==> src/rtl/full_adder_if.sv <==
// Operand/result bundle for the registered add-with-carry block.
// Valid-only handshake: in_valid qualifies a/b/c_in at a rising edge, and out_valid marks a fresh result one cycle later; there is no ready and no backpressure.
interface full_adder_if #(
  parameter int WIDTH = 4
);
  logic [WIDTH-1:0] a;
  logic [WIDTH-1:0] b;
  logic             c_in;
  logic             in_valid;
  logic [WIDTH-1:0] sum;
  logic             c_out;
  logic             ovf;
  logic             zero;
  logic             out_valid;

  modport master (
    output a, b, c_in, in_valid,
    input  sum, c_out, ovf, zero, out_valid
  );

  modport slave (
    input  a, b, c_in, in_valid,
    output sum, c_out, ovf, zero, out_valid
  );
endinterface

==> src/rtl/full_adder.sv <==
// Registered WIDTH-bit adder with carry-in/carry-out, overflow and zero flags.
// Carries are formed by CLA_GROUP-bit lookahead blocks that ripple between each other.
module full_adder #(
  parameter int WIDTH     = 4,
  parameter int CLA_GROUP = 4
) (
  input logic        clk,
  input logic        rst,
  full_adder_if.slave bus
);

  localparam int NUM_GROUPS = WIDTH / CLA_GROUP;

  logic [WIDTH-1:0] gen;
  logic [WIDTH-1:0] prop;
  logic [WIDTH:0]   carry;
  logic [WIDTH-1:0] sum_next;
  logic             c_out_next;
  logic             ovf_next;
  logic             zero_next;

  assign gen  = bus.a & bus.b;
  assign prop = bus.a ^ bus.b;

  // Inside a group every carry is derived from the group carry-in through
  // running generate/propagate prefixes, so only group boundaries ripple.
  always_comb begin
    logic grp_g;
    logic grp_p;
    carry    = '0;
    grp_g    = 1'b0;
    grp_p    = 1'b1;
    carry[0] = bus.c_in;
    for (int gi = 0; gi < NUM_GROUPS; gi++) begin
      grp_g = 1'b0;
      grp_p = 1'b1;
      for (int j = 0; j < CLA_GROUP; j++) begin
        grp_g = gen[gi*CLA_GROUP + j] | (prop[gi*CLA_GROUP + j] & grp_g);
        grp_p = grp_p & prop[gi*CLA_GROUP + j];
        carry[gi*CLA_GROUP + j + 1] = grp_g | (grp_p & carry[gi*CLA_GROUP]);
      end
    end
  end

  assign sum_next   = prop ^ carry[WIDTH-1:0];
  assign c_out_next = carry[WIDTH];
  assign ovf_next   = carry[WIDTH] ^ carry[WIDTH-1];
  assign zero_next  = ~|sum_next;

  // Flags hold across idle cycles; only out_valid drops.
  always_ff @(posedge clk) begin
    if (rst) begin
      bus.sum       <= '0;
      bus.c_out     <= 1'b0;
      bus.ovf       <= 1'b0;
      bus.zero      <= 1'b0;
      bus.out_valid <= 1'b0;
    end else begin
      bus.out_valid <= bus.in_valid;
      if (bus.in_valid) begin
        bus.sum   <= sum_next;
        bus.c_out <= c_out_next;
        bus.ovf   <= ovf_next;
        bus.zero  <= zero_next;
      end
    end
  end

endmodule

==> src/flat_wrapper.sv <==
// flat-port wrapper written by rule: the top's interface ports become plain ports
module full_adder_flat 
#(
  parameter int WIDTH     = 4,
  parameter int CLA_GROUP = 4
)
  (clk, rst, bus_a, bus_b, bus_c_in, bus_in_valid, bus_sum, bus_c_out, bus_ovf, bus_zero, bus_out_valid);
  full_adder_if #(.WIDTH(WIDTH)) bus_i ();
  input logic clk;
  input logic rst;
  input wire logic [$bits(bus_i.a)-1:0] bus_a;
  input wire logic [$bits(bus_i.b)-1:0] bus_b;
  input wire logic [$bits(bus_i.c_in)-1:0] bus_c_in;
  input wire logic [$bits(bus_i.in_valid)-1:0] bus_in_valid;
  output wire logic [$bits(bus_i.sum)-1:0] bus_sum;
  output wire logic [$bits(bus_i.c_out)-1:0] bus_c_out;
  output wire logic [$bits(bus_i.ovf)-1:0] bus_ovf;
  output wire logic [$bits(bus_i.zero)-1:0] bus_zero;
  output wire logic [$bits(bus_i.out_valid)-1:0] bus_out_valid;
  assign bus_i.a = bus_a;
  assign bus_i.b = bus_b;
  assign bus_i.c_in = bus_c_in;
  assign bus_i.in_valid = bus_in_valid;
  assign bus_sum = bus_i.sum;
  assign bus_c_out = bus_i.c_out;
  assign bus_ovf = bus_i.ovf;
  assign bus_zero = bus_i.zero;
  assign bus_out_valid = bus_i.out_valid;
  full_adder #(.WIDTH(WIDTH), .CLA_GROUP(CLA_GROUP)) u_core (.clk(clk), .rst(rst), .bus(bus_i));
endmodule
==> config.mk <==
export PLATFORM = asap7
export DESIGN_NAME = full_adder_flat
export DESIGN_NICKNAME = d
export VERILOG_FILES = /design/src/rtl/full_adder_if.sv /design/src/rtl/full_adder.sv /design/src/flat_wrapper.sv
export SDC_FILE = /design/constraint.sdc
export NUM_CORES = 1
export LEC_CHECK = 0
export BUFFER_PORTS_ARGS = -buffer_cell BUFx2_ASAP7_75t_R
export CORE_AREA = 2 2 6.1 6.3
export CORNER = WC
export CTS_BUF_LIST = BUFx4_ASAP7_75t_R
export DETAILED_ROUTE_END_ITERATION = 16
export DIE_AREA = 0 0 8.1 8.3
export PLACE_DENSITY_LB_ADDON = 0.1
export SYNTH_ARGS = -nofsm -noshare
export SYNTH_HDL_FRONTEND = slang
export SYNTH_SLANG_ARGS = --single-unit
==> constraint.sdc <==
# times in ps, capacitances in fF
create_clock -name clk -period 920 [get_ports clk]
set_input_delay 184 -clock clk [delete_from_list [all_inputs] [get_ports clk]]
set_output_delay 184 -clock clk [all_outputs]
set_load 5 [all_outputs]
Word-level counts from Yosys, hierarchy flattened
Index checks and enable logic that the tools add are counted.
Operators by class
  bitwise operators: 21
  reduce and logical (&&, ||, !) cells: 2
Operators by type and width (number)
  bitwise AND 1 bit: 10
  XOR 4 bit: 2
  bitwise OR 1 bit: 7
  bitwise AND 4 bit: 1
  OR reduction 4 bit: 1
  zero test 1 bit: 1
  XOR 1 bit: 1
Word-level totals
  flip-flop bits (word level): 8
  input port bits: 12
  output and inout port bits: 8
  word-level logic and storage cells: 28

Longest topological paths before layout
Gate-level depths: netlist of run 1.
  depth after elaboration: 9
  depth in mapped cells: 8
  depth with buffers taken out: 8

Least setup slack after synthesis of run 1
OpenSTA, ideal clock, no wires.
  path kind: input -> register
  start: in bus_b[0]
  end: reg u_core.bus.zero (netlist name)
  library setup time: 30.0 ps
  data arrival time: 513.4 ps
  required time: 890.0 ps
  slack: 376.6 ps
  stages on the path: 8
  path buffers: 0
  cell sequence: MAJx2 > MAJx2 > INVx1 > FAx1 > INVx1 > FAx1 > OR5x1 > OAI21x1
Between the ends
  longest elaborated chain between the ends: 9
  elaborated cells between the ends (all ways): 17
  classes of those cells: bitwise (15); reduce/logical (2)
RTL lines
  from (decl): line flat_wrapper.sv:12  | input wire logic [$bits(bus_i.b)-1:0] bus_b;
  bitwise AND 4 bit: line full_adder.sv:22  | assign gen = bus.a & bus.b;
  bitwise AND 1 bit: line full_adder.sv:38  | grp_g = gen[gi*CLA_GROUP + j] | (prop[gi*CLA_GROUP + j] & grp_g);
  bitwise OR 1 bit: line full_adder.sv:38
  bitwise AND 1 bit: line full_adder.sv:38
  bitwise OR 1 bit: line full_adder.sv:38
  bitwise OR 1 bit (*): line full_adder.sv:40  | carry[gi*CLA_GROUP + j + 1] = grp_g | (grp_p & carry[gi*CLA_GROUP]);
  XOR 4 bit (*): line full_adder.sv:45  | assign sum_next = prop ^ carry[WIDTH-1:0];
  via u_core.sum_next[3]: line full_adder.sv:17  | logic [WIDTH-1:0] sum_next;
  OR reduction 4 bit (*): line full_adder.sv:48  | assign zero_next = ~|sum_next;
  zero test 1 bit (*): line full_adder.sv:48
Mark *: on every way through the listed nets, which the timed path passes. The rest lies on a longest branch.
A chain may end at the register's enable or synchronous reset.

Worst setup path after layout of run 1
  start: in bus_b[0]
  end: reg u_core.bus.zero (netlist name)
Between the ends
  longest elaborated chain between the ends: 9
  elaborated cells between the ends (all ways): 17
  classes of those cells: bitwise (15); reduce/logical (2)
RTL lines (line)
  bitwise AND 4 bit: full_adder.sv:22
  bitwise AND 1 bit: full_adder.sv:38
  bitwise OR 1 bit: full_adder.sv:38
  bitwise AND 1 bit: full_adder.sv:38
  bitwise OR 1 bit: full_adder.sv:38
  bitwise OR 1 bit (*): full_adder.sv:40
  XOR 4 bit (*): full_adder.sv:45
  via u_core.sum_next[3]: full_adder.sv:17
  OR reduction 4 bit (*): full_adder.sv:48
  zero test 1 bit (*): full_adder.sv:48
Marked as above.

==> results of run 1 <==
## layout make-up
cell class	instances	area share
flip-flops and latches	8	0.2606
clock buffers	3	0.03420
well taps	30	0.09772
repair buffers	19	0.1547
inverters	20	0.1026
multi-input cells	25	0.3502
## critical path: stages
cell,delay [ps]
BUFx2,27
MAJx2,45
MAJx2,41
INVx1,19
FAx1,32
INVx1,32
FAx1,77
OR5x1,80
OAI21x1,20
## metrics by stage
stage          std cells    util  instance area (um2)  hold WS (ps)  setup slack, ps
4_1_cts              105  0.5532                8.952         99.17            405.3
2_1_floorplan         56       -                6.648         92.32            376.6
6_report             105  0.5532                8.952         97.97            407.6
5_1_grt              105  0.5532                8.952         100.5            389.2
3_5_place_dp         102  0.5342                8.646         96.89            329.6
3_3_place_gp         102  0.5342                8.646         98.15            333.1
## worst max-delay path by stage
stage	startpoint	end	slack, ps	cells after the start
finish	bus_b[0]	u_core.bus.zero$_SDFFE_PP0P_	408	9
global route	bus_b[0]	u_core.bus.zero$_SDFFE_PP0P_	389	9
CTS	bus_b[0]	u_core.bus.zero$_SDFFE_PP0P_	405	9
detailed placement	bus_b[0]	u_core.bus.zero$_SDFFE_PP0P_	330	9
global placement	bus_b[0]	u_core.bus.zero$_SDFFE_PP0P_	333	9
floorplan	bus_b[0]	u_core.bus.zero$_SDFFE_PP0P_	377	8
## power groups by stage
| stage | registers [mW] | logic [mW] | clock network (mW) |
|---|---|---|---|
| 4_1_cts | 0.00928 | 0.00670 | 0.00720 |
| 3_3_place_gp | 0.00950 | 0.00668 | 0 |
| 2_1_floorplan | 0.00947 | 0.00514 | 0 |
| 5_1_grt | 0.00929 | 0.00699 | 0.00756 |
| 6_report | 0.00927 | 0.00659 | 0.00710 |
| 3_5_place_dp | 0.00951 | 0.00670 | 0 |
## kinds of logic after synthesis
logic type,count (synthesis)
AOI/OAI and AO/OA,9
and+or+nand+nor,9
DFF,8
xor gates and xnor gates,2
adders and majority gates,5
buffers and inverters,23
## cell usage in the layout, fill, tap and decap left out
cell type   n
OR3x1       2
OA21x2      3
XNOR2x1     2
NAND2x1     3
AO21x2      1
FAx1        3
AND3x1      2
BUFx2      19
AND2x2      1
INVx1      19
INVx4       1
MAJx2       2
OAI21x1     1
OR5x1       1
BUFx4       3
OA211x2     3
DFFHQNx1    8
OA31x2      1
## routing by layer
layer,part of all wire,track usage,up-vias
M3,0.40,0.04550,23
M4,0.12,0.01440,12
M7,0,0,-
M2,0.35,0.04106,220
M5,0.11,0.02489,0
M1,-,-,196
M6,0,0,0
## registers in the layout (all words and copies together) (netlist names)
register              flops
u_core.bus.c_out          1
u_core.bus.out_valid      1
u_core.bus.ovf            1
u_core.bus.sum            4
u_core.bus.zero           1
## synthesized netlist by cell type (all sizes together)
cell and instances:
AND2 1, AND3 2, AO21 1, BUF 3
DFFHQN 8, FA 3, INV 20, MAJ 2
NAND2 3, OA21 3, OA211 3, OA31 1
OAI21 1, OR3 2, OR5 1, XNOR2 2
==> metrics.json, run 1 <==
{
  "drt-m2-wl_um": 43,
  "synth.lib_cells_used.distinct": 17,
  "worst_hold_path.num_cells": 2,
  "rsz_0062_raised_after_global_routing": "false",
  "irDropWorstVdd_uv": 585.1,
  "worstMarginPinSlew_ps": 76.16,
  "maxClockFrequency_mhz": 1952,
  "synth_top_cell_area_share": 0.3509,
  "multi_input_comb_area_um2": 3.135,
  "post_route_clock_skew_ps": 0,
  "y_dimension_of_the_die_um": 8.300,
  "firstDrtPassIters": 2,
  "hold_buffers": 0,
  "ctsHtreeMaxLevel": 1,
  "hp-class": "flip-flop to flip-flop",
  "globalRoute.totalOverflow": 0,
  "dieArea_um2": 67.23,
  "total_power_mw": 0.02297,
  "grt_start_max_net_pins": 10,
  "hold_viol_final": 0,
  "synth_sequential_area_ratio": 0.3509,
  "wl_m3_um": 49,
  "setup_viol_count_final": 0,
  "grt_pass1_vias": 506,
  "detailroute.wirelength.m4_um": 15,
  "clk_transition_reported_paths_ps": 19,
  "clock-root-buffer": "BUFx4",
  "timing.critical_path.fanout_max": 2,
  "post_synthesis_mean_instance_area_um2": 0.1187,
  "synth-xor-area-share": 0.05263,
  "wire_per_inst_um": 1.162,
  "diodes": 0,
  "worst_ep_arrival_time_ps": 557,
  "drc": 0,
  "timing.critical_path.to_type": "flip-flop",
  "tritoncts": "built",
  "cts_repair_resize_count": 0,
  "pwr_density_cell_nw_per_um2": 2566,
  "post-cts-setup-buffer-count": 0,
  "largest_cells_by_area_after_synthesis": "DFFHQNx1, INVx1, FAx1",
  "cts_num_sinks": 8,
  "synth_cells": 56,
  "run_status": "complete, no violations",
  "finalCritPeriodShare": 0.5570,
  "synth.net_count": 71,
  "layout-drive-gt1-share": 0.4533,
  "grt_pass1_wl_um": 210,
  "tns_ps": 0,
  "relSlewSlack": 0.7620,
  "cts_buffer_depth": 2,
  "largest_family_of_logic_cells_by_synthesized_area": "buffers and inverters",
  "reg2reg_slack_ps": 738,
  "global_route.usage.total": 0.02518,
  "viasPerCell": 4.295,
  "synth.cell_area_um2": 6.648,
  "start_kind": "input pin",
  "synth_compound_gate_area_share": 0.1645,
  "layout-area-overhead-vs-synth_pct": 34.66,
  "port_buffers": 19,
  "die_w_um": 8.100,
  "synth_top_area_cell": "DFFHQNx1",
  "drv_cap": 0,
  "starting_density_of_the_core": 0.4108,
  "crit_type": "input pin to flip-flop",
  "core_area_um2": 16.18,
  "comb_power_share": 0.287,
  "clockPowerShare": 0.309,
  "cts_made_buffers": 3,
  "switching_power_mw": 0.006453,
  "globalplace.congestion": 0.4880,
  "drt.antenna.violating_nets": 0,
  "io-pin-count": 20,
  "timing.rr.end": "u_core.bus.ovf$_SDFFE_PP0P_",
  "worstRegToRegCells": 3,
  "maxSlewViolCount": 0,
  "synth_adder_area_share": 0.1316,
  "period_minus_slack_ps": 512.4,
  "synth_warn": 1,
  "routed-via-count": 451,
  "switching_fraction": 0.2809,
  "holdCritStartpoint": "u_core.bus.zero$_SDFFE_PP0P_",
  "clkLatencyLatePin_ps": 65,
  "floorplan.rows": 15,
  "cellInternalPower_mw": 0.01642,
  "leakage_nw": 92.54,
  "num-nets-final": 92,
  "dp.final_hpwl_um": 112.6,
  "drt_first_iter_violations": 20,
  "worstReg2RegStart": "u_core.bus.ovf$_SDFFE_PP0P_",
  "synth.ff_latch_count": 8,
  "worstHoldEndpoint": "u_core.bus.zero$_SDFFE_PP0P_",
  "reg_power_frac": 0.404,
  "synth_simple_gate_area_share": 0.1228,
  "fillCellCount": 115,
  "seqCellArea_um2": 2.333,
  "finalWirelength_um": 122,
  "crit_required_ps": 965
}
No activity file was read; power rests on OpenSTA's default activity.
==> inputs of run 2 (changes only) <==
==> constraint.sdc (replaced) <==
# times in ps, capacitances in fF
create_clock -name clk -period 524 [get_ports clk]
set_input_delay 104.8 -clock clk [delete_from_list [all_inputs] [get_ports clk]]
set_output_delay 104.8 -clock clk [all_outputs]
set_load 5 [all_outputs]
==> run 2 against run 1 <==
Effect of this change:
- count of clock-buffer cells in the layout did not move
- critical path depth did not move
- via count rose by 1.6%
- sequential share of layout area did not move
- clock power rose by 77%
- global-route usage fell by 0.084 points
- critical endpoint unchanged
- highest routed layer unchanged
==> metrics.json, run 2 (same netlist as run 1, synthesis figures left out) <==
{
  "global_route.usage.total": 0.02433,
  "period_minus_slack_ps": 440.0,
  "timing.critical_path.to_type": "flip-flop",
  "core_area_um2": 16.18,
  "cts_num_sinks": 8,
  "clk_transition_reported_paths_ps": 19,
  "place.detailed.instances": 102,
  "layout_common_cells": "INVx1, BUFx2, DFFHQNx1",
  "floorplan.rows": 15,
  "viasPerCell": 4.362,
  "detailroute.wirelength.m4_um": 16,
  "finalWirelength_um": 120,
  "dp.final_hpwl_um": 112.1,
  "drv_cap": 0,
  "fillCellCount": 107,
  "diodes": 0,
  "clkLatencyLatePin_ps": 65,
  "post_route_clock_skew_ps": 0,
  "topRoutingLayerUsed": "M5",
  "setup_viol_count_final": 0,
  "relSlewSlack": 0.7529,
  "num-nets-final": 92,
  "drc": 0,
  "routed-via-count": 458,
  "cts_buffer_depth": 2,
  "grt_pass1_wl_um": 205,
  "die_w_um": 8.100,
  "worstMarginPinSlew_ps": 79.09,
  "finalCritPeriodShare": 0.8396,
  "hp-class": "input pin to flip-flop",
  "clock-root-buffer": "BUFx4",
  "post-route-util": 0.5532,
  "pwr_density_cell_nw_per_um2": 4514,
  "hold_viol_final": 0,
  "irDropWorstVdd_uv": 1245,
  "y_dimension_of_the_die_um": 8.300,
  "crit_required_ps": 569,
  "grt_start_max_net_pins": 10,
  "start_kind": "input pin",
  "layout-area-overhead-vs-synth_pct": 34.66,
  "ctsHtreeMaxLevel": 1,
  "io-pin-count": 20,
  "fin_area_um2": 8.952,
  "drt.antenna.violating_nets": 0,
  "post-cts-setup-buffer-count": 0,
  "leakage_nw": 92.54,
  "globalplace.congestion": 0.4945,
  "worst_ep_arrival_time_ps": 485,
  "placement.cell_area_um2": 8.646,
  "globalRoute.totalOverflow": 0,
  "wl_m3_um": 48,
  "drt-m2-wl_um": 42,
  "total_power_mw": 0.04041,
  "layout-drive-gt1-share": 0.4533,
  "timing.critical_path.fanout_max": 2,
  "run_status": "complete, no violations",
  "firstDrtPassIters": 2,
  "grt_pass1_vias": 496,
  "cts_repair_resize_count": 0,
  "port_buffers": 19,
  "maxSlewViolCount": 0,
  "hold_buffers": 0,
  "drt_first_iter_violations": 17,
  "rsz_0062_raised_after_global_routing": "false",
  "number_of_flip_flops_in_the_largest_register": 4,
  "maxClockFrequency_mhz": 2273,
  "dieArea_um2": 67.23,
  "wire_per_inst_um": 1.143,
  "tns_ps": 0,
  "starting_density_of_the_core": 0.4108,
  "cts_made_buffers": 3,
  "final-instance-count-excl-fill": 105,
  "crit_type": "input pin to flip-flop",
  "tritoncts": "built",
  "top_register": "u_core.bus.sum"
}
-- run 2: cell counts in the layout (fill, tap and decap cells not counted) --
Identical to the previous run, type by type.
-- run 2: final cells by class --
type,count,area (um2),share of cell area
multi-input cells,25,3.135,0.3502
flip-flops and latches,8,2.333,0.2606
inverters,20,0.9185,0.1026
repair buffers,19,1.385,0.1547
clock buffers,3,0.3062,0.03420
well taps,30,0.8748,0.09772
-- run 2: critical path, stage by stage --
cell and delay [ps]:
BUFx2 27, MAJx2 45, MAJx2 41, INVx1 18
FAx1 31, INVx1 32, FAx1 83, OR5x1 82
OAI21x1 20
-- run 2: routing by layer --
metal,track usage,vias to the layer above
M1,-,196
M2,0.04100,231
M3,0.04410,22
M4,0.01500,9
M5,0.02116,0
M6,0,0
M7,0,-
-- run 2: final timing paths --
kind | from | endpoint | slack [ps] | cells after the start
max reg2reg | u_core.bus.ovf$_SDFFE_PP0P_ | u_core.bus.ovf$_SDFFE_PP0P_ | 339 | 3
min reg2reg | u_core.bus.zero$_SDFFE_PP0P_ | u_core.bus.zero$_SDFFE_PP0P_ | 96 | 2
min | rst | u_core.bus.zero$_SDFFE_PP0P_ | 83 | 3
max | bus_b[0] | u_core.bus.zero$_SDFFE_PP0P_ | 84 | 9
-- run 2: through the flow --
step / hold slack [ps] / worst slack, ps
2_1_floorplan: 92.32 / 59.81
5_1_grt: 84.97 / 63.96
6_report: 82.89 / 84.04
3_3_place_gp: 95.64 / 6.321
3_5_place_dp: 95.31 / 5.007
4_1_cts: 83.46 / 80.31
-- run 2: where the power goes --
part / total [mW] / switching (mW) / internal, mW
Combinational: 0.0116 / 0.00635 / 0.00514
Clock: 0.0126 / 0.00459 / 0.00800
Sequential: 0.0163 / 0.000545 / 0.0157
Total: 0.0404 / 0.0115 / 0.0288
